This design was run with modified .lib files in place of the original ASAP7 PDK's. Gate delays, capacitances and power were changed (see the excerpt below), so these are not the results of the original ASAP7. The PDK's .lef, .gds and wire RC files are unchanged.

$ cat config.mk
export PLATFORM = asap7
export DESIGN_NAME = uart_apb_arbiter_flat
export DESIGN_NICKNAME = d
export VERILOG_FILES = /design/src/rtl/uart_apb_pkg.sv /design/src/rtl/uart_apb_arbiter_if.sv /design/src/rtl/uart_apb_arbiter_rr_arb2.sv /design/src/rtl/uart_apb_arbiter.sv /design/src/flat_wrapper.sv
export SDC_FILE = /design/constraint.sdc
export NUM_CORES = 1
export LEC_CHECK = 0
export BUFFER_PORTS_ARGS = -buffer_cell BUFx2_ASAP7_75t_R
export CAP_MARGIN = 20
export CORE_MARGIN = 1.2
export CORE_UTILIZATION = 30
export CORNER = WC
export CTS_CLUSTER_DIAMETER = 30
export DETAILED_ROUTE_END_ITERATION = 16
export PLACE_DENSITY_LB_ADDON = 0.3
export SLEW_MARGIN = 20
export SYNTH_ARGS = -nofsm -noshare
export SYNTH_HDL_FRONTEND = slang
export SYNTH_SLANG_ARGS = --single-unit
export WC_NLDM_LIB_FILES = /design/modified/asap7sc7p5t_AO_RVT_SS_nldm_211120.lib /design/modified/asap7sc7p5t_INVBUF_RVT_SS_nldm_220122.lib /design/modified/asap7sc7p5t_OA_RVT_SS_nldm_211120.lib /design/modified/asap7sc7p5t_SIMPLE_RVT_SS_nldm_211120.lib /design/modified/asap7sc7p5t_SEQ_RVT_SS_nldm_220123.lib
$ cat constraint.sdc
# times in ps, capacitances in fF
create_clock -name pclk -period 335 [get_ports pclk]
set_input_delay 16.75 -clock pclk [delete_from_list [all_inputs] [get_ports pclk]]
set_output_delay 16.75 -clock pclk [all_outputs]
set_load 10 [all_outputs]
$ cat src/rtl/uart_apb_pkg.sv
// Shared types and defaults for the two-requester APB arbiter that fronts a uart_top.
package uart_apb_pkg;

  localparam int unsigned DEF_ADDR_W = 32;
  localparam int unsigned DEF_DATA_W = 32;

  typedef enum logic [1:0] {
    ST_IDLE   = 2'd0,
    ST_SETUP  = 2'd1,
    ST_ACCESS = 2'd2,
    ST_DONE   = 2'd3
  } apb_state_e;

  typedef struct packed {
    logic                      write;
    logic [DEF_ADDR_W-1:0]     addr;
    logic [DEF_DATA_W-1:0]     wdata;
    logic [DEF_DATA_W/8-1:0]   strb;
  } apb_req_t;

endpackage

$ cat src/rtl/uart_apb_arbiter_if.sv
// Requester-side transaction port and APB bus port of the arbiter.
interface uart_apb_req_if
  import uart_apb_pkg::*;
#(
  parameter int unsigned ADDR_W = DEF_ADDR_W,
  parameter int unsigned DATA_W = DEF_DATA_W
);
  logic                  valid;
  logic                  write;
  logic [ADDR_W-1:0]     addr;
  logic [DATA_W-1:0]     wdata;
  logic [DATA_W/8-1:0]   strb;
  logic                  done;
  logic [DATA_W-1:0]     rdata;
  logic                  err;

  modport master (output valid, write, addr, wdata, strb, input done, rdata, err);
  modport slave  (input valid, write, addr, wdata, strb, output done, rdata, err);
endinterface

interface uart_apb_arbiter_if
  import uart_apb_pkg::*;
#(
  parameter int unsigned ADDR_W = DEF_ADDR_W,
  parameter int unsigned DATA_W = DEF_DATA_W
);
  logic                  psel;
  logic                  penable;
  logic                  pwrite;
  logic [ADDR_W-1:0]     paddr;
  logic [DATA_W-1:0]     pwdata;
  logic [DATA_W/8-1:0]   pstrb;
  logic [DATA_W-1:0]     prdata;
  logic                  pready;
  logic                  pslverr;

  modport master (output psel, penable, pwrite, paddr, pwdata, pstrb,
                  input prdata, pready, pslverr);
  modport slave  (input psel, penable, pwrite, paddr, pwdata, pstrb,
                  output prdata, pready, pslverr);
endinterface

$ cat src/rtl/uart_apb_arbiter_rr_arb2.sv
// Two-way round-robin grant: on a tie the requester not granted last time wins.
module rr_arb2 (
  input  logic [1:0] req_i,
  input  logic       last_i,
  input  logic       en_i,
  output logic [1:0] gnt_o
);

  always_comb begin
    gnt_o = 2'b00;
    if (en_i) begin
      if (req_i == 2'b11) gnt_o = last_i ? 2'b01 : 2'b10;
      else                gnt_o = req_i;
    end
  end

endmodule

$ cat src/rtl/uart_apb_arbiter.sv
// Shares one APB slave port between two requesters: round-robin grant,
// SETUP/ACCESS sequencing with wait-states, and a pready watchdog.
module uart_apb_arbiter
  import uart_apb_pkg::*;
#(
  parameter int unsigned ADDR_W  = DEF_ADDR_W,
  parameter int unsigned DATA_W  = DEF_DATA_W,
  parameter logic [15:0] TIMEOUT = 16'd256
) (
  input  logic                pclk,
  input  logic                preset_n,
  uart_apb_req_if.slave       req0,
  uart_apb_req_if.slave       req1,
  uart_apb_arbiter_if.master  apb
);

  localparam int unsigned STRB_W = DATA_W / 8;

  apb_state_e          state_q, state_d;
  logic                last_q, last_d;
  logic                win_q, win_d;
  logic                psel_q, psel_d;
  logic                penable_q, penable_d;
  logic                pwrite_q, pwrite_d;
  logic [ADDR_W-1:0]   paddr_q, paddr_d;
  logic [DATA_W-1:0]   pwdata_q, pwdata_d;
  logic [STRB_W-1:0]   pstrb_q, pstrb_d;
  logic [15:0]         wd_q, wd_d;
  logic                done0_q, done0_d, done1_q, done1_d;
  logic                err0_q, err0_d, err1_q, err1_d;
  logic [DATA_W-1:0]   rdata0_q, rdata0_d, rdata1_q, rdata1_d;

  logic [1:0]          gnt;
  logic                finish;
  logic [DATA_W-1:0]   cap_rdata;
  logic                cap_err;
  logic                sel_write;

  rr_arb2 u_arb (
    .req_i  ({req1.valid, req0.valid}),
    .last_i (last_q),
    .en_i   (state_q == ST_IDLE),
    .gnt_o  (gnt)
  );

  always_comb begin
    state_d   = state_q;
    last_d    = last_q;
    win_d     = win_q;
    psel_d    = psel_q;
    penable_d = penable_q;
    pwrite_d  = pwrite_q;
    paddr_d   = paddr_q;
    pwdata_d  = pwdata_q;
    pstrb_d   = pstrb_q;
    wd_d      = wd_q;
    done0_d   = 1'b0;
    done1_d   = 1'b0;
    rdata0_d  = rdata0_q;
    rdata1_d  = rdata1_q;
    err0_d    = err0_q;
    err1_d    = err1_q;
    finish    = 1'b0;
    cap_rdata = '0;
    cap_err   = 1'b0;
    sel_write = gnt[1] ? req1.write : req0.write;

    case (state_q)
      ST_IDLE: begin
        if (gnt != 2'b00) begin
          win_d    = gnt[1];
          last_d   = gnt[1];
          pwrite_d = sel_write;
          paddr_d  = gnt[1] ? req1.addr  : req0.addr;
          pwdata_d = gnt[1] ? req1.wdata : req0.wdata;
          pstrb_d  = sel_write ? (gnt[1] ? req1.strb : req0.strb) : '0;
          psel_d   = 1'b1;
          state_d  = ST_SETUP;
        end
      end
      ST_SETUP: begin
        penable_d = 1'b1;
        wd_d      = '0;
        state_d   = ST_ACCESS;
      end
      ST_ACCESS: begin
        // pready is checked first so a response on the expiry cycle still completes normally
        if (apb.pready) begin
          finish    = 1'b1;
          cap_rdata = pwrite_q ? '0 : apb.prdata;
          cap_err   = apb.pslverr;
        end else if ((TIMEOUT != 16'd0) && (wd_q == TIMEOUT - 16'd1)) begin
          finish    = 1'b1;
          cap_rdata = '0;
          cap_err   = 1'b1;
        end else begin
          wd_d = wd_q + 16'd1;
        end
      end
      ST_DONE: begin
        state_d = ST_IDLE;
      end
      default: begin
        state_d = ST_IDLE;
      end
    endcase

    if (finish) begin
      psel_d    = 1'b0;
      penable_d = 1'b0;
      state_d   = ST_DONE;
      if (win_q) begin
        done1_d  = 1'b1;
        rdata1_d = cap_rdata;
        err1_d   = cap_err;
      end else begin
        done0_d  = 1'b1;
        rdata0_d = cap_rdata;
        err0_d   = cap_err;
      end
    end
  end

  always_ff @(posedge pclk) begin
    if (!preset_n) begin
      state_q   <= ST_IDLE;
      last_q    <= 1'b1;
      win_q     <= 1'b0;
      psel_q    <= 1'b0;
      penable_q <= 1'b0;
      pwrite_q  <= 1'b0;
      paddr_q   <= '0;
      pwdata_q  <= '0;
      pstrb_q   <= '0;
      wd_q      <= '0;
      done0_q   <= 1'b0;
      done1_q   <= 1'b0;
      err0_q    <= 1'b0;
      err1_q    <= 1'b0;
      rdata0_q  <= '0;
      rdata1_q  <= '0;
    end else begin
      state_q   <= state_d;
      last_q    <= last_d;
      win_q     <= win_d;
      psel_q    <= psel_d;
      penable_q <= penable_d;
      pwrite_q  <= pwrite_d;
      paddr_q   <= paddr_d;
      pwdata_q  <= pwdata_d;
      pstrb_q   <= pstrb_d;
      wd_q      <= wd_d;
      done0_q   <= done0_d;
      done1_q   <= done1_d;
      err0_q    <= err0_d;
      err1_q    <= err1_d;
      rdata0_q  <= rdata0_d;
      rdata1_q  <= rdata1_d;
    end
  end

  assign apb.psel    = psel_q;
  assign apb.penable = penable_q;
  assign apb.pwrite  = pwrite_q;
  assign apb.paddr   = paddr_q;
  assign apb.pwdata  = pwdata_q;
  assign apb.pstrb   = pstrb_q;

  assign req0.done  = done0_q;
  assign req0.rdata = rdata0_q;
  assign req0.err   = err0_q;
  assign req1.done  = done1_q;
  assign req1.rdata = rdata1_q;
  assign req1.err   = err1_q;

endmodule
$ cat src/flat_wrapper.sv
// flat-port wrapper written by rule: the top's interface ports become plain ports
module uart_apb_arbiter_flat import uart_apb_pkg::*;
#(
  parameter int unsigned ADDR_W  = DEF_ADDR_W,
  parameter int unsigned DATA_W  = DEF_DATA_W,
  parameter logic [15:0] TIMEOUT = 16'd256
)
  (pclk, preset_n, req0_valid, req0_write, req0_addr, req0_wdata, req0_strb, req0_done, req0_rdata, req0_err, req1_valid, req1_write, req1_addr, req1_wdata, req1_strb, req1_done, req1_rdata, req1_err, apb_psel, apb_penable, apb_pwrite, apb_paddr, apb_pwdata, apb_pstrb, apb_prdata, apb_pready, apb_pslverr);
  uart_apb_req_if #(.ADDR_W(ADDR_W), .DATA_W(DATA_W)) req0_i ();
  uart_apb_req_if #(.ADDR_W(ADDR_W), .DATA_W(DATA_W)) req1_i ();
  uart_apb_arbiter_if #(.ADDR_W(ADDR_W), .DATA_W(DATA_W)) apb_i ();
  input  logic pclk;
  input  logic preset_n;
  input wire logic [$bits(req0_i.valid)-1:0] req0_valid;
  input wire logic [$bits(req0_i.write)-1:0] req0_write;
  input wire logic [$bits(req0_i.addr)-1:0] req0_addr;
  input wire logic [$bits(req0_i.wdata)-1:0] req0_wdata;
  input wire logic [$bits(req0_i.strb)-1:0] req0_strb;
  output wire logic [$bits(req0_i.done)-1:0] req0_done;
  output wire logic [$bits(req0_i.rdata)-1:0] req0_rdata;
  output wire logic [$bits(req0_i.err)-1:0] req0_err;
  input wire logic [$bits(req1_i.valid)-1:0] req1_valid;
  input wire logic [$bits(req1_i.write)-1:0] req1_write;
  input wire logic [$bits(req1_i.addr)-1:0] req1_addr;
  input wire logic [$bits(req1_i.wdata)-1:0] req1_wdata;
  input wire logic [$bits(req1_i.strb)-1:0] req1_strb;
  output wire logic [$bits(req1_i.done)-1:0] req1_done;
  output wire logic [$bits(req1_i.rdata)-1:0] req1_rdata;
  output wire logic [$bits(req1_i.err)-1:0] req1_err;
  output wire logic [$bits(apb_i.psel)-1:0] apb_psel;
  output wire logic [$bits(apb_i.penable)-1:0] apb_penable;
  output wire logic [$bits(apb_i.pwrite)-1:0] apb_pwrite;
  output wire logic [$bits(apb_i.paddr)-1:0] apb_paddr;
  output wire logic [$bits(apb_i.pwdata)-1:0] apb_pwdata;
  output wire logic [$bits(apb_i.pstrb)-1:0] apb_pstrb;
  input wire logic [$bits(apb_i.prdata)-1:0] apb_prdata;
  input wire logic [$bits(apb_i.pready)-1:0] apb_pready;
  input wire logic [$bits(apb_i.pslverr)-1:0] apb_pslverr;
  assign req0_i.valid = req0_valid;
  assign req0_i.write = req0_write;
  assign req0_i.addr = req0_addr;
  assign req0_i.wdata = req0_wdata;
  assign req0_i.strb = req0_strb;
  assign req0_done = req0_i.done;
  assign req0_rdata = req0_i.rdata;
  assign req0_err = req0_i.err;
  assign req1_i.valid = req1_valid;
  assign req1_i.write = req1_write;
  assign req1_i.addr = req1_addr;
  assign req1_i.wdata = req1_wdata;
  assign req1_i.strb = req1_strb;
  assign req1_done = req1_i.done;
  assign req1_rdata = req1_i.rdata;
  assign req1_err = req1_i.err;
  assign apb_psel = apb_i.psel;
  assign apb_penable = apb_i.penable;
  assign apb_pwrite = apb_i.pwrite;
  assign apb_paddr = apb_i.paddr;
  assign apb_pwdata = apb_i.pwdata;
  assign apb_pstrb = apb_i.pstrb;
  assign apb_i.prdata = apb_prdata;
  assign apb_i.pready = apb_pready;
  assign apb_i.pslverr = apb_pslverr;
  uart_apb_arbiter #(.ADDR_W(ADDR_W), .DATA_W(DATA_W), .TIMEOUT(TIMEOUT)) u_core (.pclk(pclk), .preset_n(preset_n), .req0(req0_i), .req1(req1_i), .apb(apb_i));
endmodule
$ cat asap7_excerpts/config.mk
# Excerpt of asap7/config.mk
# The design's config.mk overrides what is set with ?=.
export DONT_USE_CELLS          = *x1p*_ASAP7* *xp*_ASAP7*
export DONT_USE_CELLS          += SDF* ICG*
export MIN_ROUTING_LAYER       ?= M2
export MIN_CLK_ROUTING_LAYER   ?= M4
export MAX_ROUTING_LAYER       ?= M7
$ cat asap7_excerpts/tech.lef
# Excerpt of asap7/lef/asap7_tech_1x_201209.lef
LAYER M1
  TYPE ROUTING ;
  DIRECTION VERTICAL ;
  PITCH 0.036 ;
  WIDTH 0.018 ;
END M1
LAYER M2
  TYPE ROUTING ;
  DIRECTION HORIZONTAL ;
  WIDTH 0.018 ;
  PITCH 0.045 0.036 ;
END M2
LAYER M3
  TYPE ROUTING ;
  DIRECTION VERTICAL ;
  PITCH 0.036 ;
  WIDTH 0.018 ;
END M3
LAYER M4
  TYPE ROUTING ;
  DIRECTION HORIZONTAL ;
  PITCH 0.048 ;
  WIDTH 0.024 ;
END M4
LAYER M5
  TYPE ROUTING ;
  DIRECTION VERTICAL ;
  PITCH 0.048 ;
  WIDTH 0.024 ;
END M5
LAYER M6
  TYPE ROUTING ;
  DIRECTION HORIZONTAL ;
  PITCH 0.064 ;
  WIDTH 0.032 ;
END M6
LAYER M7
  TYPE ROUTING ;
  DIRECTION VERTICAL ;
  PITCH 0.064 ;
  WIDTH 0.032 ;
  TYPE ROUTING ;
  DIRECTION VERTICAL ;
END M7
# Excerpt of asap7/lef/asap7sc7p5t_28_R_1x_220121a.lef
SITE asap7sc7p5t
  CLASS CORE ;
  SIZE 0.054 BY 0.270 ;
END asap7sc7p5t
$ cat asap7_excerpts/setRC.tcl
# Excerpt of asap7/setRC.tcl
# kohm/um and fF/um, for estimates until the routed wires are extracted.
set_layer_rc -layer M2 -resistance 4.62311E-02 -capacitance 1.84542E-01
set_layer_rc -layer M3 -resistance 3.63251E-02 -capacitance 1.53955E-01
set_layer_rc -layer M4 -resistance 2.03083E-02 -capacitance 1.89434E-01
set_layer_rc -layer M5 -resistance 1.93005E-02 -capacitance 1.71593E-01
set_layer_rc -layer M6 -resistance 1.18619E-02 -capacitance 1.76146E-01
set_layer_rc -layer M7 -resistance 1.25311E-02 -capacitance 1.47030E-01
set_wire_rc -signal -resistance 3.23151E-02 -capacitance 1.73323E-01
set_wire_rc -clock -resistance 5.13971E-02 -capacitance 1.44549E-01
$ cat asap7_excerpts/modified/cells.lib
/* Modified .lib (not the original ASAP7 values) */
/* Excerpt of the modified library that the flow read. Cells: for some kinds of gate, the type with
   the most total area after synthesis of run 1. It also covers part of the worst setup path after
   synthesis of run 1. Delay tables are given for some arcs of that path, cut to the rows and
   columns near its slews and loads. Further tables are examples, with their first few index points
   only. Units and nominal conditions, the same in each file, are given once. Other cells,
   attributes and tables are omitted. */
/* /design/modified/asap7sc7p5t_AO_RVT_SS_nldm_211120.lib (modified) */
library (asap7sc7p5t_AO_RVT_SS_nldm_211120) {
  delay_model : table_lookup;
  capacitive_load_unit (1,ff);
  leakage_power_unit : "1pW";
  time_unit : "1ps";
  voltage_unit : "1V";
  input_threshold_pct_fall : 50;
  input_threshold_pct_rise : 50;
  nom_voltage : 0.63;
  output_threshold_pct_fall : 50;
  output_threshold_pct_rise : 50;
  slew_lower_threshold_pct_fall : 10;
  slew_lower_threshold_pct_rise : 10;
  slew_upper_threshold_pct_fall : 90;
  slew_upper_threshold_pct_rise : 90;
  lu_table_template (delay_template_7x7_x1) {
    variable_1 : input_net_transition;
    variable_2 : total_output_net_capacitance;
  }
  cell (AO32x1_ASAP7_75t_R) {
    area : 0.11664;
    leakage_power () {
      value : 1314.18;
    }
    pin (Y) {
      direction : output;
      function : "(A1 * A2 * A3) + (B1 * B2)";
      timing () {
        related_pin : "A1";
        timing_sense : positive_unate;
        timing_type : combinational;
        cell_rise (delay_template_7x7_x1) {
          index_1 ("5, 10, 20");
          index_2 ("0.72, 1.44, 2.88");
          values ( \
            "20.7516, 24.5231, 31.1155", \
            "21.6245, 25.4058, 31.9757", \
            "23.5873, 27.3609, 33.9407" \
          );
        }
      }
    }
    pin (A1) {
      direction : input;
      capacitance : 0.63042;
      rise_capacitance : 0.626543;
      fall_capacitance : 0.63042;
    }
    pin (A2) {
      direction : input;
      capacitance : 0.516853;
      rise_capacitance : 0.516853;
      fall_capacitance : 0.513232;
    }
    pin (A3) {
      direction : input;
      capacitance : 0.582058;
      rise_capacitance : 0.582058;
      fall_capacitance : 0.576901;
    }
    pin (B1) {
      direction : input;
      capacitance : 0.560779;
      rise_capacitance : 0.560779;
      fall_capacitance : 0.560462;
    }
    pin (B2) {
      direction : input;
      capacitance : 0.503677;
      rise_capacitance : 0.503677;
      fall_capacitance : 0.49802;
    }
  }
}
/* /design/modified/asap7sc7p5t_INVBUF_RVT_SS_nldm_220122.lib (modified) */
library (asap7sc7p5t_INVBUF_RVT_SS_nldm_211120) {
  lu_table_template (delay_template_7x7_x1) {
    variable_1 : input_net_transition;
    variable_2 : total_output_net_capacitance;
  }
  power_lut_template (power_template_7x7_x1) {
    variable_1 : input_transition_time;
    variable_2 : total_output_net_capacitance;
  }
  cell (BUFx2_ASAP7_75t_R) {
    area : 0.0729;
    leakage_power () {
      value : 1678.45;
    }
    pin (Y) {
      direction : output;
      function : "A";
      timing () {
        related_pin : "A";
        timing_sense : positive_unate;
        timing_type : combinational;
        cell_rise (delay_template_7x7_x1) {
          index_1 ("5, 10, 20");
          index_2 ("1.44, 2.88, 5.76");
          values ( \
            "15.1324, 18.417, 24.4065", \
            "16.3086, 19.6079, 25.5358", \
            "18.5361, 21.8056, 27.8007" \
          );
        }
      }
      internal_power () {
        related_pin : "A";
        rise_power (power_template_7x7_x1) {
          index_1 ("5, 10");
          index_2 ("1.44, 2.88, 5.76");
          values ( \
            "0.221833, 0.231937, 0.239844", \
            "0.218766, 0.228532, 0.236523" \
          );
        }
      }
    }
    pin (A) {
      direction : input;
      capacitance : 0.71923;
      rise_capacitance : 0.71923;
      fall_capacitance : 0.719052;
    }
  }
  cell (INVx1_ASAP7_75t_R) {
    area : 0.04374;
    leakage_power () {
      value : 381.865;
    }
    pin (Y) {
      direction : output;
      function : "!A";
      timing () {
        related_pin : "A";
        timing_sense : negative_unate;
        timing_type : combinational;
        cell_rise (delay_template_7x7_x1) {
          index_1 ("5, 10");
          index_2 ("0.72, 1.44, 2.88");
          values ( \
            "5.36546, 7.89658, 12.8945", \
            "6.32097, 8.86955, 13.8732" \
          );
        }
      }
    }
    pin (A) {
      direction : input;
      capacitance : 0.648218;
      rise_capacitance : 0.648218;
      fall_capacitance : 0.647485;
    }
  }
}
/* /design/modified/asap7sc7p5t_OA_RVT_SS_nldm_211120.lib (modified) */
library (asap7sc7p5t_OA_RVT_SS_nldm_211120) {
  lu_table_template (delay_template_7x7_x1) {
    variable_1 : input_net_transition;
    variable_2 : total_output_net_capacitance;
  }
  cell (OA211x2_ASAP7_75t_R) {
    area : 0.11664;
    leakage_power () {
      value : 1840.67;
    }
    pin (Y) {
      direction : output;
      function : "(A1 * B * C) + (A2 * B * C)";
    }
    pin (A1) {
      direction : input;
      capacitance : 0.461568;
      rise_capacitance : 0.459055;
      fall_capacitance : 0.461568;
    }
    pin (A2) {
      direction : input;
      capacitance : 0.491031;
      rise_capacitance : 0.491031;
      fall_capacitance : 0.490572;
    }
    pin (B) {
      direction : input;
      capacitance : 0.372241;
      rise_capacitance : 0.372241;
      fall_capacitance : 0.367134;
    }
    pin (C) {
      direction : input;
      capacitance : 0.382659;
      rise_capacitance : 0.382659;
      fall_capacitance : 0.375634;
    }
  }
  cell (OAI21x1_ASAP7_75t_R) {
    area : 0.11664;
    pin (Y) {
      direction : output;
      function : "(!A1 * !A2) + (!B)";
      timing () {
        related_pin : "A2";
        timing_sense : negative_unate;
        timing_type : combinational;
        cell_rise (delay_template_7x7_x1) {
          index_1 ("20, 40");
          index_2 ("0.72, 1.44, 2.88");
          values ( \
            "15.1304, 18.8465, 26.1754", \
            "18.4128, 22.6153, 30.2979" \
          );
        }
      }
    }
    pin (A1) {
      direction : input;
      capacitance : 1.0488;
      rise_capacitance : 1.0488;
      fall_capacitance : 1.03885;
    }
    pin (A2) {
      direction : input;
      capacitance : 0.891854;
      rise_capacitance : 0.891854;
      fall_capacitance : 0.889949;
    }
    pin (B) {
      direction : input;
      capacitance : 1.19091;
      rise_capacitance : 1.18997;
      fall_capacitance : 1.19091;
    }
  }
}
/* /design/modified/asap7sc7p5t_SIMPLE_RVT_SS_nldm_211120.lib (modified) */
library (asap7sc7p5t_SIMPLE_RVT_SS_nldm_211120) {
  lu_table_template (delay_template_7x7_x1) {
    variable_1 : input_net_transition;
    variable_2 : total_output_net_capacitance;
  }
  power_lut_template (power_template_7x7_x1) {
    variable_1 : input_transition_time;
    variable_2 : total_output_net_capacitance;
  }
  cell (AND2x2_ASAP7_75t_R) {
    area : 0.08748;
    leakage_power () {
      value : 1309.91;
    }
    pin (Y) {
      direction : output;
      function : "(A * B)";
      internal_power () {
        related_pin : "B";
        rise_power (power_template_7x7_x1) {
          index_1 ("5, 10, 20");
          index_2 ("1.44, 2.88");
          values ( \
            "0.144402, 0.150694", \
            "0.142636, 0.148511", \
            "0.138943, 0.144384" \
          );
        }
      }
    }
    pin (A) {
      direction : input;
      capacitance : 0.626494;
      rise_capacitance : 0.626494;
      fall_capacitance : 0.612016;
    }
    pin (B) {
      direction : input;
      capacitance : 0.686543;
      rise_capacitance : 0.685843;
      fall_capacitance : 0.686543;
    }
  }
  cell (AND3x2_ASAP7_75t_R) {
    area : 0.10206;
    pin (Y) {
      direction : output;
      function : "(A * B * C)";
      timing () {
        related_pin : "C";
        timing_sense : positive_unate;
        timing_type : combinational;
        cell_rise (delay_template_7x7_x1) {
          index_1 ("10, 20, 40");
          index_2 ("1.44, 2.88");
          values ( \
            "38.427, 44.3903", \
            "40.2916, 46.2727", \
            "43.7863, 49.6329" \
          );
        }
      }
    }
    pin (A) {
      direction : input;
      capacitance : 0.767295;
      rise_capacitance : 0.767054;
      fall_capacitance : 0.767295;
    }
    pin (B) {
      direction : input;
      capacitance : 0.713275;
      rise_capacitance : 0.713275;
      fall_capacitance : 0.699948;
    }
    pin (C) {
      direction : input;
      capacitance : 0.759111;
      rise_capacitance : 0.759111;
      fall_capacitance : 0.744289;
    }
  }
  cell (NAND2x1_ASAP7_75t_R) {
    area : 0.08748;
    leakage_power () {
      value : 703.731;
    }
    pin (Y) {
      direction : output;
      function : "(!A) + (!B)";
      timing () {
        related_pin : "A";
        timing_sense : negative_unate;
        timing_type : combinational;
        cell_rise (delay_template_7x7_x1) {
          index_1 ("5, 10, 20");
          index_2 ("0.72, 1.44");
          values ( \
            "9.35964, 12.3275", \
            "10.3877, 13.381", \
            "12.5998, 15.5749" \
          );
        }
      }
    }
    pin (A) {
      direction : input;
      capacitance : 1.26711;
      rise_capacitance : 1.26711;
      fall_capacitance : 1.22262;
    }
    pin (B) {
      direction : input;
      capacitance : 1.26649;
      rise_capacitance : 1.26636;
      fall_capacitance : 1.26649;
    }
  }
  cell (NOR2x1_ASAP7_75t_R) {
    area : 0.08748;
    leakage_power () {
      value : 1257.85;
    }
    pin (Y) {
      direction : output;
      function : "(!A * !B)";
      timing () {
        related_pin : "A";
        timing_sense : negative_unate;
        timing_type : combinational;
        cell_rise (delay_template_7x7_x1) {
          index_1 ("5, 10, 20");
          index_2 ("0.72, 1.44, 2.88");
          values ( \
            "13.5264, 18.037, 26.9597", \
            "15.1095, 19.6536, 28.613", \
            "17.8501, 22.4281, 31.4421" \
          );
        }
      }
    }
    pin (A) {
      direction : input;
      capacitance : 1.33509;
      rise_capacitance : 1.29659;
      fall_capacitance : 1.33509;
    }
    pin (B) {
      direction : input;
      capacitance : 1.35703;
      rise_capacitance : 1.35703;
      fall_capacitance : 1.35458;
    }
  }
  cell (OR3x1_ASAP7_75t_R) {
    area : 0.08748;
    leakage_power () {
      value : 757.096;
    }
    pin (Y) {
      direction : output;
      function : "(A) + (B) + (C)";
    }
    pin (A) {
      direction : input;
      capacitance : 0.713933;
      rise_capacitance : 0.713933;
      fall_capacitance : 0.712971;
    }
    pin (B) {
      direction : input;
      capacitance : 0.664174;
      rise_capacitance : 0.655602;
      fall_capacitance : 0.664174;
    }
    pin (C) {
      direction : input;
      capacitance : 0.664851;
      rise_capacitance : 0.653237;
      fall_capacitance : 0.664851;
    }
  }
  cell (OR4x1_ASAP7_75t_R) {
    area : 0.10206;
    pin (Y) {
      direction : output;
      function : "(A) + (B) + (C) + (D)";
      timing () {
        related_pin : "D";
        timing_sense : positive_unate;
        timing_type : combinational;
        cell_fall (delay_template_7x7_x1) {
          index_1 ("40, 80, 160");
          index_2 ("1.44, 2.88");
          values ( \
            "58.1424, 66.6156", \
            "62.815, 71.3192", \
            "68.8417, 77.7263" \
          );
        }
      }
    }
    pin (A) {
      direction : input;
      capacitance : 0.720184;
      rise_capacitance : 0.720184;
      fall_capacitance : 0.716521;
    }
    pin (B) {
      direction : input;
      capacitance : 0.662844;
      rise_capacitance : 0.654525;
      fall_capacitance : 0.662844;
    }
    pin (C) {
      direction : input;
      capacitance : 0.657609;
      rise_capacitance : 0.647331;
      fall_capacitance : 0.657609;
    }
    pin (D) {
      direction : input;
      capacitance : 0.68243;
      rise_capacitance : 0.669878;
      fall_capacitance : 0.68243;
    }
  }
  cell (OR5x2_ASAP7_75t_R) {
    area : 0.13122;
    pin (Y) {
      direction : output;
      function : "(A) + (B) + (C) + (D) + (E)";
      timing () {
        related_pin : "E";
        timing_sense : positive_unate;
        timing_type : combinational;
        cell_fall (delay_template_7x7_x1) {
          index_1 ("40, 80, 160");
          index_2 ("1.44, 2.88, 5.76");
          values ( \
            "78.037, 84.8862, 95.4643", \
            "82.3323, 89.1811, 99.729", \
            "88.4377, 95.4601, 106.215" \
          );
        }
      }
    }
    pin (A) {
      direction : input;
      capacitance : 0.627091;
      rise_capacitance : 0.627091;
      fall_capacitance : 0.617969;
    }
    pin (B) {
      direction : input;
      capacitance : 0.561695;
      rise_capacitance : 0.557053;
      fall_capacitance : 0.561695;
    }
    pin (C) {
      direction : input;
      capacitance : 0.559547;
      rise_capacitance : 0.552286;
      fall_capacitance : 0.559547;
    }
    pin (D) {
      direction : input;
      capacitance : 0.562594;
      rise_capacitance : 0.552832;
      fall_capacitance : 0.562594;
    }
    pin (E) {
      direction : input;
      capacitance : 0.611677;
      rise_capacitance : 0.598831;
      fall_capacitance : 0.611677;
    }
  }
}
/* /design/modified/asap7sc7p5t_SEQ_RVT_SS_nldm_220123.lib (modified) */
library (asap7sc7p5t_SEQ_RVT_SS_nldm_220123) {
  lu_table_template (delay_template_7x7) {
    variable_1 : input_net_transition;
    variable_2 : total_output_net_capacitance;
  }
  power_lut_template (passive_power_template_7x1) {
    variable_1 : input_transition_time;
  }
  cell (DFFHQNx1_ASAP7_75t_R) {
    area : 0.2916;
    leakage_power () {
      value : 1416.71;
    }
    pin (QN) {
      direction : output;
      function : "IQN";
      timing () {
        related_pin : "CLK";
        timing_sense : non_unate;
        timing_type : rising_edge;
        cell_fall (delay_template_7x7) {
          index_1 ("5, 10");
          index_2 ("1.44, 2.88");
          values ( \
            "60.2562, 70.4569", \
            "61.6669, 71.8779" \
          );
        }
      }
    }
    pin (CLK) {
      direction : input;
      capacitance : 0.442172;
      rise_capacitance : 0.442101;
      fall_capacitance : 0.442172;
      internal_power () {
        when : "(!D * !QN)";
        fall_power (passive_power_template_7x1) {
          index_1 ("5, 10");
          values ( \
            "0.500945, 0.498611" \
          );
        }
      }
    }
    pin (D) {
      direction : input;
      capacitance : 0.519479;
      rise_capacitance : 0.519479;
      fall_capacitance : 0.51347;
    }
    ff (IQN,IQNN) {
      clocked_on : "CLK";
      next_state : "!D";
    }
  }
}
(results with the modified .lib)
Word-level counts from Yosys, hierarchy flattened
Cells that the tools add are included.
{"block": "totals", "elab_cells": 62, "in_bits": 176, "ff_bits": 159}
{"block": "op_classes", "mux": 24, "eq_ne": 8, "addsub": 1, "bitwise": 2, "reduce_logical": 11}
{"cell": "$mux W32", "count": 5}
{"cell": "$mux W16", "count": 2}
{"cell": "$pmux W16 S2", "count": 1}
{"cell": "$add A16 B1 Y16 const B", "count": 1}
{"cell": "$eq A16 B8 Y1 const B", "count": 1}
{"cell": "$mux W2", "count": 5}
{"cell": "$reduce_and A2 Y1", "count": 5}
{"cell": "$mux W1", "count": 8}
{"cell": "$mux W4", "count": 2}
{"cell": "$eq A2 B2 Y1 const B", "count": 3}
{"cell": "$pmux W2 S3", "count": 1}
{"cell": "$ne A2 B2 Y1 const B", "count": 2}
{"cell": "$reduce_bool A2 Y1", "count": 2}
{"cell": "$reduce_bool A4 Y1", "count": 1}
{"cell": "$ne A3 B1 Y1 const B", "count": 1}
{"cell": "$reduce_and A3 Y1", "count": 1}
{"cell": "$eq A2 B1 Y1 const B", "count": 1}
{"cell": "$logic_not A2 Y1", "count": 1}
{"cell": "$not A1 Y1", "count": 2}
{"cell": "$reduce_or A2 Y1", "count": 1}

Depth between registers and ports, before layout
Gate-level depths: netlist of run 1.
{"block": "logic_depth", "word_depth": 7, "depth_mapped": 9, "mapped_depth_nobuf": 5}

By module
From an unflattened synthesis of run 1, not the netlist that was laid out.
{"block": "hier_totals", "hier_cells": 1053, "hier_area_um2": 121.612}
{"module": "uart_apb_arbiter", "seq_area_each_um2": 46.364, "cells_per_inst": 1048, "area_per_inst_um2": 121.174, "instances": 1}
{"module": "rr_arb2", "seq_area_each_um2": 0.000, "cells_per_inst": 5, "area_per_inst_um2": 0.437, "instances": 1}

Worst setup path before layout of run 1
OpenSTA, ideal clock, no wires.
{"block": "synth_timing", "path_kind": "register to register", "startpoint": "register u_core.wd_q[7]", "endpoint": "register u_core.wd_q[15]", "period_less_slack_ps": 357.0, "setup_time_ps": 22.3, "t_required_ps": 312.7, "n_path_buf": 0, "path_stages_with_launch": 6, "arrival_ps": 334.6, "slack_ps": -22.0, "path_cell_list": "DFFHQNx1 > OR5x2 > OR4x1 > OR4x1 > OAI21x1 > AND3x2"}
{"block": "synth_via", "elab_chain_cells": 4, "elab_cells_between_ends": 7, "classes_between": "1 x add/sub; 2 x eq/ne; 3 x mux; 1 x reduce/logical"}
{"item": "start: declaration", "line": "uart_apb_arbiter.sv:28", "rtl": "logic [15:0] wd_q, wd_d;"}
{"item": "start signal: assignment", "line": "uart_apb_arbiter.sv:152", "rtl": "wd_q <= wd_d;"}
{"item": "$add A16 B1 Y16", "line": "uart_apb_arbiter.sv:97", "rtl": "wd_d = wd_q + 16'd1;"}
{"item": "$mux W16", "line": "uart_apb_arbiter.sv:92", "rtl": "end else if ((TIMEOUT != 16'd0) && (wd_q == TIMEOUT - 16'd1)) begin"}
{"item": "$mux W16", "line": "uart_apb_arbiter.sv:88", "rtl": "if (apb.pready) begin"}
{"item": "$pmux W16 S2", "line": "uart_apb_arbiter.sv:68", "rtl": "case (state_q)"}
Parallel ways exist; a longest one is shown, timed or not. The select of a mux whose other input is x is not followed.
A chain may end at the register's enable or synchronous reset.

Worst setup path after layout of run 1
{"block": "layout_timing", "startpoint": "register u_core.wd_q[2]", "endpoint": "register u_core.wd_q[15]"}
Same word-level chain as after synthesis.

Cells and area after synthesis of run 1, for the excerpt's cell types
{"lib_cell": "DFFHQNx1", "count": 159, "total_area_um2": 46.364}
{"lib_cell": "AND2x2", "count": 153, "total_area_um2": 13.384}
{"lib_cell": "BUFx2", "count": 137, "total_area_um2": 9.987}
{"lib_cell": "OA211x2", "count": 72, "total_area_um2": 8.398}
{"lib_cell": "AO32x1", "count": 63, "total_area_um2": 7.348}
{"lib_cell": "INVx1", "count": 159, "total_area_um2": 6.955}
{"lib_cell": "OR3x1", "count": 74, "total_area_um2": 6.474}
{"lib_cell": "NOR2x1", "count": 71, "total_area_um2": 6.211}
{"lib_cell": "OR4x1", "count": 6, "total_area_um2": 0.612}
{"lib_cell": "OAI21x1", "count": 4, "total_area_um2": 0.467}
{"lib_cell": "NAND2x1", "count": 4, "total_area_um2": 0.350}
{"lib_cell": "OR5x2", "count": 1, "total_area_um2": 0.131}
{"lib_cell": "AND3x2", "count": 1, "total_area_um2": 0.102}
{"lib_cell": "types not in the excerpt (14)", "count": 148, "total_area_um2": 15.207}
{"lib_cell": "total", "count": 1052, "total_area_um2": 121.991}

Worst setup path after synthesis of run 1, arc by arc
OpenSTA, ideal clock, no wires.
{"block": "synth_path_start", "path_kind": "register to register", "launch_clk_at_ps": 0.0}
{"lib_cell": "DFFHQNx1", "pins": "CLK->QN", "edges": "rise->fall", "in_slew_ps": 0.0, "fanout": 3, "load_fF": 2.54, "arc_delay_ps": 66.6}
{"lib_cell": "OR5x2", "pins": "E->Y", "edges": "fall->fall", "in_slew_ps": 40.1, "fanout": 3, "load_fF": 2.68, "arc_delay_ps": 83.9}
{"lib_cell": "OR4x1", "pins": "C->Y", "edges": "fall->fall", "in_slew_ps": 33.7, "fanout": 5, "load_fF": 3.55, "arc_delay_ps": 68.3}
{"lib_cell": "OR4x1", "pins": "D->Y", "edges": "fall->fall", "in_slew_ps": 42.8, "fanout": 3, "load_fF": 2.05, "arc_delay_ps": 62.0}
{"lib_cell": "OAI21x1", "pins": "A2->Y", "edges": "fall->rise", "in_slew_ps": 30.6, "fanout": 1, "load_fF": 0.76, "arc_delay_ps": 17.1}
{"lib_cell": "AND3x2", "pins": "C->Y", "edges": "rise->rise", "in_slew_ps": 20.9, "fanout": 1, "load_fF": 0.52, "arc_delay_ps": 36.6}
{"block": "synth_capture", "arrival_ps": 334.6, "t_required_ps": 312.7, "slack_ps": -22.0}

(results with the modified .lib)
==> impl_metrics.json, run 1 <==
{
  "wl_m3_um": 1382,
  "drv_cap": 0,
  "post-route-period-util_pct": 103.3,
  "grt_pass1_vias": 9726,
  "num_antenna_cells": 0,
  "cts_tree": "done",
  "rows": 74,
  "final_cell_mix": "BUFx2 (428), INVx1 (162), DFFHQNx1 (159), AND2x2 (153), OA21x2 (77)",
  "powerDensity_nw_per_um2": 10330,
  "avgSynthCellArea_um2": 0.1160,
  "r2r_start": "u_core.wd_q[2]",
  "dieArea_um2": 509.2,
  "die_y_um": 22.57,
  "whs_path_depth": 4,
  "cts_buffer_depth": 2,
  "layout_commonest_cell": "BUFx2",
  "numCtsBuffers": 17,
  "die_w_um": 22.57,
  "tightest_slew_ps": 235.6,
  "hold_violations": 0,
  "clock_skew_ps": 8.271,
  "grtUsageTotal_pct": 7.880,
  "rsz0062_at_grt": "yes",
  "wl_m4_um": 547,
  "clk_pin_slew_ps": 15,
  "rrSetupSlack_ps": -11,
  "fillers": 2090,
  "hold_end": "u_core.req1.err",
  "ys_seq_elements": 159,
  "layout_setup_ws_ps": -10.97,
  "layout-drive-gt1-share_pct": 57.92,
  "leakagePower_nw": 1579,
  "arrival_ps": 413,
  "cts-root-buf": "BUFx4",
  "synth_compound_area_share_pct": 21.73,
  "fin_hold_ws_ps": 6.576,
  "yosys_warnings": 1,
  "dp_hpwl_um": 2459,
  "drtPass1Iterations": 4,
  "required_ps": 402,
  "synth_nets": 1228,
  "syn2layout_area_growth_pct": 28.47,
  "status": "finished, violations left",
  "m2_length_um": 1337,
  "ios": 315,
  "clkLatencyLatePin_ps": 88,
  "gp_congestion": 0.5319,
  "coreArea_um2": 401.4,
  "synthAdderAreaFrac_pct": 0,
  "cts_sinks": 159,
  "synthXorXnorAreaFrac_pct": 0,
  "syn_area_um2": 122.0,
  "drc_errors": 0,
  "ir_drop_uv": 3615,
  "layout.nets": 1558,
  "synthSimpleGateAreaFrac_pct": 25.37,
  "fin_crit_ps": 346.0,
  "crit_fanout": 4,
  "grt_pass1_wl_um": 5131,
  "portBuffers": 314,
  "setup_viol": 3,
  "syn_inst": 1052,
  "synth_comb_area_leader": "simple AND/OR/NAND/NOR gates",
  "critPathKind": "reg2reg",
  "gr-total-overflow": 0,
  "dp_slack_ps": -21.10,
  "rr_worst_depth": 5,
  "maxSlewViolCount": 0,
  "wirelength_um": 3401,
  "grt_max_degree": 68,
  "hp-class": "in2reg",
  "relSlewSlack_pct": 26.37,
  "ant_nets": 0,
  "seq_area_frac_synth_pct": 38.01,
  "hold_start": "apb_pslverr",
  "start_kind": "register",
  "routedWlPerCell_um": 2.204,
  "synth_cell_types": 27,
  "detail_route.iter0.violations": 189,
  "r2r-end": "u_core.wd_q[15]",
  "violations": "setup timing",
  "htree_levels": 4,
  "vias_per_cell": 6.577,
  "start_util_pct": 30.39,
  "critPathCaptureType": "register",
  "maxClockFrequency_mhz": 2890,
  "dr_total_vias": 10148
}
how the worst max path moves through the flow:
stage	start	end	slack (ps)	cells past startpoint
floorplan	u_core.wd_q[6]	u_core.wd_q[15]	-20	6
global placement	u_core.wd_q[2]	u_core.wd_q[15]	-20	5
detailed placement	u_core.wd_q[2]	u_core.wd_q[15]	-21	5
CTS	u_core.wd_q[2]	u_core.wd_q[15]	-14	5
global route	u_core.wd_q[2]	u_core.wd_q[15]	-19	5
finish	u_core.wd_q[2]	u_core.wd_q[15]	-11	5
stage by stage:
stage	utilization, %	cell area, um^2	instances	power (mW)	setup TNS (ps)
6_report	39.05	156.7	1543	1.618	-20.97
5_1_grt	39.05	156.7	1543	1.659	-225.9
4_1_cts	38.44	154.3	1536	1.620	-25.29
3_5_place_dp	35.72	143.4	1420	1.085	-23.76
3_3_place_gp	35.72	143.4	1420	1.085	-22.51
2_1_floorplan	-	122.0	1052	0.9985	-499.7
cell type report:
| cell class | instances | area [um^2] | share of cell area, % |
|---|---|---|---|
| Multi-Input combinational cell | 587 | 58.22 | 37.15 |
| Sequential cell | 159 | 46.36 | 29.58 |
| Timing Repair Buffer | 458 | 36.10 | 23.03 |
| Clock buffer | 23 | 4.155 | 2.651 |
| Clock inverter | 9 | 0.6124 | 0.3907 |
| Tap cell | 148 | 4.316 | 2.754 |
| Inverter | 159 | 6.955 | 4.438 |
report_power, final:
part | leakage, nW | total (mW) | internal, mW | switching, mW
Combinational | 1310 | 0.529 | 0.257 | 0.271
Sequential | 191 | 0.573 | 0.557 | 0.0154
Clock | 79.5 | 0.516 | 0.333 | 0.183
Total | 1580 | 1.62 | 1.15 | 0.470
Yosys cell counts, drive strengths merged:
| library cell | n | area (um^2) |
|---|---|---|
| AO21 | 15 | 1.327 |
| OAI21 | 4 | 0.4666 |
| DFFHQN | 159 | 46.36 |
| INV | 159 | 6.955 |
| AOI21 | 2 | 0.2333 |
| NOR2 | 71 | 6.211 |
| BUF | 147 | 11.21 |
| OR4 | 7 | 0.7290 |
| AND4 | 15 | 1.531 |
| AO32 | 63 | 7.348 |
| NAND2 | 4 | 0.3499 |
| OA21 | 77 | 7.859 |
| AND5 | 3 | 0.3499 |
| OA211 | 72 | 8.398 |
| OR3 | 74 | 6.474 |
| OAI22 | 1 | 0.1458 |
| AO221 | 5 | 0.7290 |
| OR5 | 1 | 0.1312 |
| OR2 | 4 | 0.3791 |
| AND3 | 16 | 1.414 |
| AND2 | 153 | 13.38 |
registers in the layout, summed over array words and instances (netlist names):
name	cells
u_core.apb.pwrite	1
u_core.apb.penable	1
u_core.apb.paddr	32
u_core.req1.rdata	32
u_core.apb.pstrb	4
u_core.win_q	1
u_core.req1.done	1
u_core.req0.err	1
u_core.apb.pwdata	32
u_core.apb.psel	1
u_core.req0.done	1
u_core.req0.rdata	32
u_core.req1.err	1
u_core.last_q	1
u_core.wd_q	16
u_core.state_q	2
critical path, cell delays in order, from the launching register on:
cell and delay [ps]:
DFFHQNx1 63, OR5x2 85, OR4x1 63, OR4x1 61, OAI21x1 18, AND3x2 37
per-layer routing:
metal | part of all wire (%) | global-route usage [%] | up-vias
M1 | - | - | 4115
M3 | 41 | 13.39 | 697
M6 | 0 | 0 | 0
M4 | 16 | 5.615 | 133
M7 | 0 | 0 | -
M2 | 39 | 17.77 | 5203
M5 | 3.9 | 2.323 | 0
kinds of logic (layout without fill, tap and decap cells):
logic type,count (synthesis),in the layout
buffers and inverters,306,649
AOI/OAI and AO/OA,239,239
DFF,159,159
and+or+nand+nor,348,348
timing repair:
action / CTS / global route
setup buffers: 2 / 4
resized for setup: 1 / 27
pin swaps: 4 / 3
cloned: 0 / 3
hold buffers: 82 / 0
endpoints found under the setup margin: 3 / 59
endpoints found under the hold margin: 73 / 0
(Power assumes the default switching activity.)
==> run 2, diff against run 1 <==
Settings changed: CTS_CLUSTER_DIAMETER 30 to 25, PLACE_DENSITY set to 0.62, PLACE_DENSITY_LB_ADDON 0.3 to not set.
(results with the modified .lib)
==> impl_metrics.json, run 2 (synthesized netlist as in run 1, its figures left out) <==
{
  "status": "finished, violations left",
  "violations": "setup timing",
  "post-route-period-util_pct": 104.3,
  "vias_per_cell": 6.675,
  "final_cell_mix": "BUFx2 (422), INVx1 (159), DFFHQNx1 (159), AND2x2 (153), OA21x2 (77)",
  "dp_cells": 1418,
  "dp_hpwl_um": 2497,
  "dr_total_vias": 10407,
  "hold_start": "apb_pslverr",
  "cts-root-buf": "BUFx4",
  "leakagePower_nw": 1601,
  "maxSlewViolCount": 0,
  "cts_buffer_depth": 2,
  "slowest_stage": "OR5x2",
  "setup_viol": 56,
  "start_kind": "register",
  "cp.depth": 5,
  "rows": 74,
  "gp_congestion": 0.5485,
  "crit_fanout": 3,
  "drv_cap": 0,
  "layout_setup_ws_ps": -14.29,
  "r2r_start": "u_core.wd_q[0]",
  "wirelength_um": 3501,
  "final_cell_area_um2": 157.9,
  "critPathCaptureType": "register",
  "critPathKind": "reg2reg",
  "numCtsBuffers": 17,
  "whs_path_depth": 4,
  "clk_pin_slew_ps": 16,
  "cts_sinks": 159,
  "clkLatencyLatePin_ps": 86,
  "required_ps": 401,
  "num_antenna_cells": 0,
  "path_delay_family": "simple AND/OR/NAND/NOR gates",
  "maxClockFrequency_mhz": 2863,
  "gr-total-overflow": 0,
  "worst-path-buf-inv": 0,
  "routedWlPerCell_um": 2.246,
  "arrival_ps": 415,
  "htree_levels": 4,
  "layout-drive-gt1-share_pct": 58.82,
  "grt_max_degree": 66,
  "fin_crit_ps": 349.3,
  "clock_skew_ps": 7.617,
  "hold_end": "u_core.req1.err",
  "grtUsageTotal_pct": 7.858,
  "detail_route.iter0.violations": 177,
  "powerDensity_nw_per_um2": 10170,
  "slowest_delay_ps": 84,
  "grt_pass1_vias": 9778,
  "tightest_slew_ps": 189.5,
  "coreArea_um2": 401.4,
  "hp-class": "in2reg",
  "die_y_um": 22.57,
  "drtPass1Iterations": 4,
  "ir_drop_uv": 3423,
  "fin_cells": 1559,
  "crit_chain": "OR5x2 > OR4x1 > OR4x1 > OAI21x1 > AND3x2",
  "relSlewSlack_pct": 40.77,
  "die_w_um": 22.57,
  "ant_nets": 0,
  "place_area_um2": 142.7,
  "drc_errors": 0,
  "r2r-end": "u_core.wd_q[15]",
  "tns_ps": -310.3,
  "portBuffers": 314,
  "layout.nets": 1576,
  "rsz0062_at_grt": "yes",
  "layout_commonest_cell": "BUFx2",
  "start_util_pct": 30.39,
  "grt_pass1_wl_um": 5136,
  "rrSetupSlack_ps": -14,
  "cp_common_cell": "OR4x1",
  "cts_tree": "done",
  "hold_violations": 0,
  "ios": 315,
  "rr_worst_depth": 5,
  "dieArea_um2": 509.2,
  "fin_util_pct": 39.34,
  "syn2layout_area_growth_pct": 29.44
}
-- run 2: cell count changes in the layout (fill, tap and decap cells not counted), moves of 4 or more --
| cell | before | now |
|---|---|---|
| BUFx6f | 6 | 14 |
| BUFx2 | 428 | 422 |
| BUFx3 | 13 | 31 |
| BUFx5 | 6 | 2 |
| BUFx12f | 6 | 2 |
-- run 2: worst min-delay path: stages --
cell,delay (ps)
BUFx2,13
BUFx2,15
OR4x1,17
OA211x2,25
-- run 2: worst max path at each step --
stage / startpoint / end / slack (ps)
final: u_core.wd_q[0] / u_core.wd_q[15] / -14
after global routing: u_core.wd_q[0] / u_core.wd_q[11] / -23
after CTS: u_core.wd_q[2] / u_core.req1.rdata[7] / -15
after detailed placement: u_core.wd_q[2] / u_core.wd_q[15] / -23
after global placement: u_core.wd_q[2] / u_core.wd_q[15] / -20
after floorplan: u_core.wd_q[6] / u_core.wd_q[15] / -20
-- run 2: final cells by class --
type                       instances  area [um^2]
fill                            1982        243.5
multi-input combinational        589        58.61
sequential                       159        46.36
timing repair buffer             474        37.00
inverter                         159        6.955
tap                              148        4.316
clock buffer                      21        3.805
clock inverter                     9       0.8456
-- run 2: timing repair --
item,4_1_cts,5_1_grt
setup buffers,3,17
resized for setup,2,62
pin swaps,4,14
cloned,0,9
hold endpoints to repair,81,0
hold buffers,82,0
setup endpoints to repair,73,79
-- run 2: per-layer routing --
metal	wire [um]	share of wire [%]	global-route usage [%]	vias to the layer above
M1	-	-	-	4153
M2	1347	38	17.36	5421
M3	1453	42	13.62	691
M4	602	17	6.146	140
M5	97	2.8	1.804	2
M6	0	0	0	0
M7	0	0	0	-
-- run 2: power breakdown --
group / leakage [nW] / total, mW / internal [mW] / switching (mW)
registers: 191 / 0.574 / 0.557 / 0.0165
clock network: 75.8 / 0.501 / 0.313 / 0.188
logic: 1330 / 0.532 / 0.257 / 0.273
total: 1600 / 1.61 / 1.13 / 0.477
-- run 2: metrics by stage --
stage	power (mW)	hold WS [ps]	setup WS (ps)
6_report	1.606	7.969	-14.29
2_1_floorplan	0.9985	43.33	-19.51
5_1_grt	1.644	3.164	-22.71
3_3_place_gp	1.081	61.35	-19.83
4_1_cts	1.601	3.019	-15.39
3_5_place_dp	1.082	61.34	-23.07
==> run 3, diff against run 2 <==
Settings changed: PLACE_DENSITY 0.62 to not set, PLACE_DENSITY_LB_ADDON set to 0.12.
(results with the modified .lib)
==> impl_metrics.json, run 3 (synthesized netlist as in run 1, its figures left out) <==
{
  "maxClockFrequency_mhz": 2896,
  "maxSlewViolCount": 0,
  "grt_pass1_vias": 9712,
  "crit_fanout": 4,
  "cts_tree": "done",
  "hp-class": "in2reg",
  "critPathCaptureType": "register",
  "status": "finished, violations left",
  "ios": 315,
  "final_cell_mix": "BUFx2 (433), INVx1 (162), DFFHQNx1 (159), AND2x2 (152), OA21x2 (77)",
  "dieArea_um2": 509.2,
  "htree_levels": 4,
  "cts_sinks": 159,
  "relSlewSlack_pct": 29.86,
  "drtPass1Iterations": 4,
  "place_area_um2": 142.7,
  "clk_pin_slew_ps": 15,
  "drc_errors": 0,
  "coreArea_um2": 401.4,
  "ir_drop_uv": 3818,
  "die_w_um": 22.57,
  "clkLatencyLatePin_ps": 86,
  "cts-root-buf": "BUFx4",
  "detail_route.iter0.violations": 283,
  "layout-drive-gt1-share_pct": 57.85,
  "gr-total-overflow": 0,
  "drv_cap": 0,
  "final_cell_area_um2": 156.2,
  "rows": 74,
  "leakagePower_nw": 1565,
  "layout_setup_ws_ps": -10.29,
  "dp_slack_ps": -21.22,
  "ant_nets": 0,
  "portBuffers": 314,
  "cts_buffer_depth": 2,
  "dp_cells": 1420,
  "post-route-period-util_pct": 103.1,
  "grtUsageTotal_pct": 8.133,
  "syn2layout_area_growth_pct": 28.07,
  "powerDensity_nw_per_um2": 10200,
  "numCtsBuffers": 17,
  "clock_skew_ps": 6.472,
  "start_kind": "register",
  "routedWlPerCell_um": 2.275,
  "whs_path_depth": 4,
  "critPathKind": "reg2reg",
  "num_antenna_cells": 0,
  "vias_per_cell": 6.662,
  "tightest_slew_ps": 224.4,
  "layout.nets": 1567,
  "die_y_um": 22.57,
  "dp_hpwl_um": 2488,
  "rr_worst_depth": 5,
  "fin_crit_ps": 345.3,
  "fin_cells": 1550,
  "gp_congestion": 0.5383,
  "violations": "setup timing",
  "start_util_pct": 30.39,
  "dr_total_vias": 10326,
  "layout_commonest_cell": "BUFx2",
  "wirelength_um": 3527,
  "rsz0062_at_grt": "yes",
  "setup_viol": 2,
  "hold_violations": 0,
  "arrival_ps": 413,
  "tns_ps": -15.34,
  "grt_pass1_wl_um": 5237,
  "required_ps": 402,
  "grt_max_degree": 74
}
-- run 3: worst paths after layout --
| path | startpoint | to | slack [ps] |
|---|---|---|---|
| min reg2reg | u_core.apb.pstrb[1] | u_core.apb.pstrb[1] | 65 |
| max reg2reg | u_core.wd_q[2] | u_core.wd_q[15] | -10 |
| min | req1_addr[16] | u_core.apb.paddr[16] | 10 |
| max | u_core.wd_q[2] | u_core.wd_q[15] | -10 |
-- run 3: timing repair --
item,4_1_cts,5_1_grt
hold buffers,82,0
pin swaps,3,13
setup endpoints to repair,79,61
endpoints found under the hold margin,80,0
cloned,4,2
setup buffers,6,7
gates resized for setup,19,11
-- run 3: power by group --
part	switching (mW)	leakage, nW	internal, mW
clock	0.171	76.2	0.323
sequential	0.0153	191	0.558
combinational	0.272	1300	0.253
total	0.459	1560	1.13
-- run 3: area by class of cell --
cell class              instances  area [um^2]
clock buffers                  25        4.243
clock inverters                 5       0.2770
fillers                      2073        245.1
inverters                     159        6.955
multi-input cells             588        58.06
flip-flops and latches        159        46.36
well taps                     148        4.316
repair buffers                466        36.03
-- run 3: critical path, cell delays in order, from the launching register on --
cell,delay [ps]
DFFHQNx1,63
OR5x2,82
OR4x1,66
OR4x1,62
OAI21x1,18
AND3x2,37
-- run 3: layer usage --
layer  global-route usage (%)  routed length [um]
M2                      18.20                1422
M3                      13.95                1445
M4                      5.995                 520
M5                      2.166                 139
M6                          0                   0
M7                          0                   0
-- run 3: per-stage QoR --
stage	hold slack [ps]	utilization, %	power [mW]
6_report	10.26	38.93	1.594
4_1_cts	5.595	38.64	1.603
5_1_grt	5.149	38.93	1.635
3_5_place_dp	61.54	35.56	1.083
2_1_floorplan	43.33	-	0.9985
3_3_place_gp	61.44	35.56	1.084
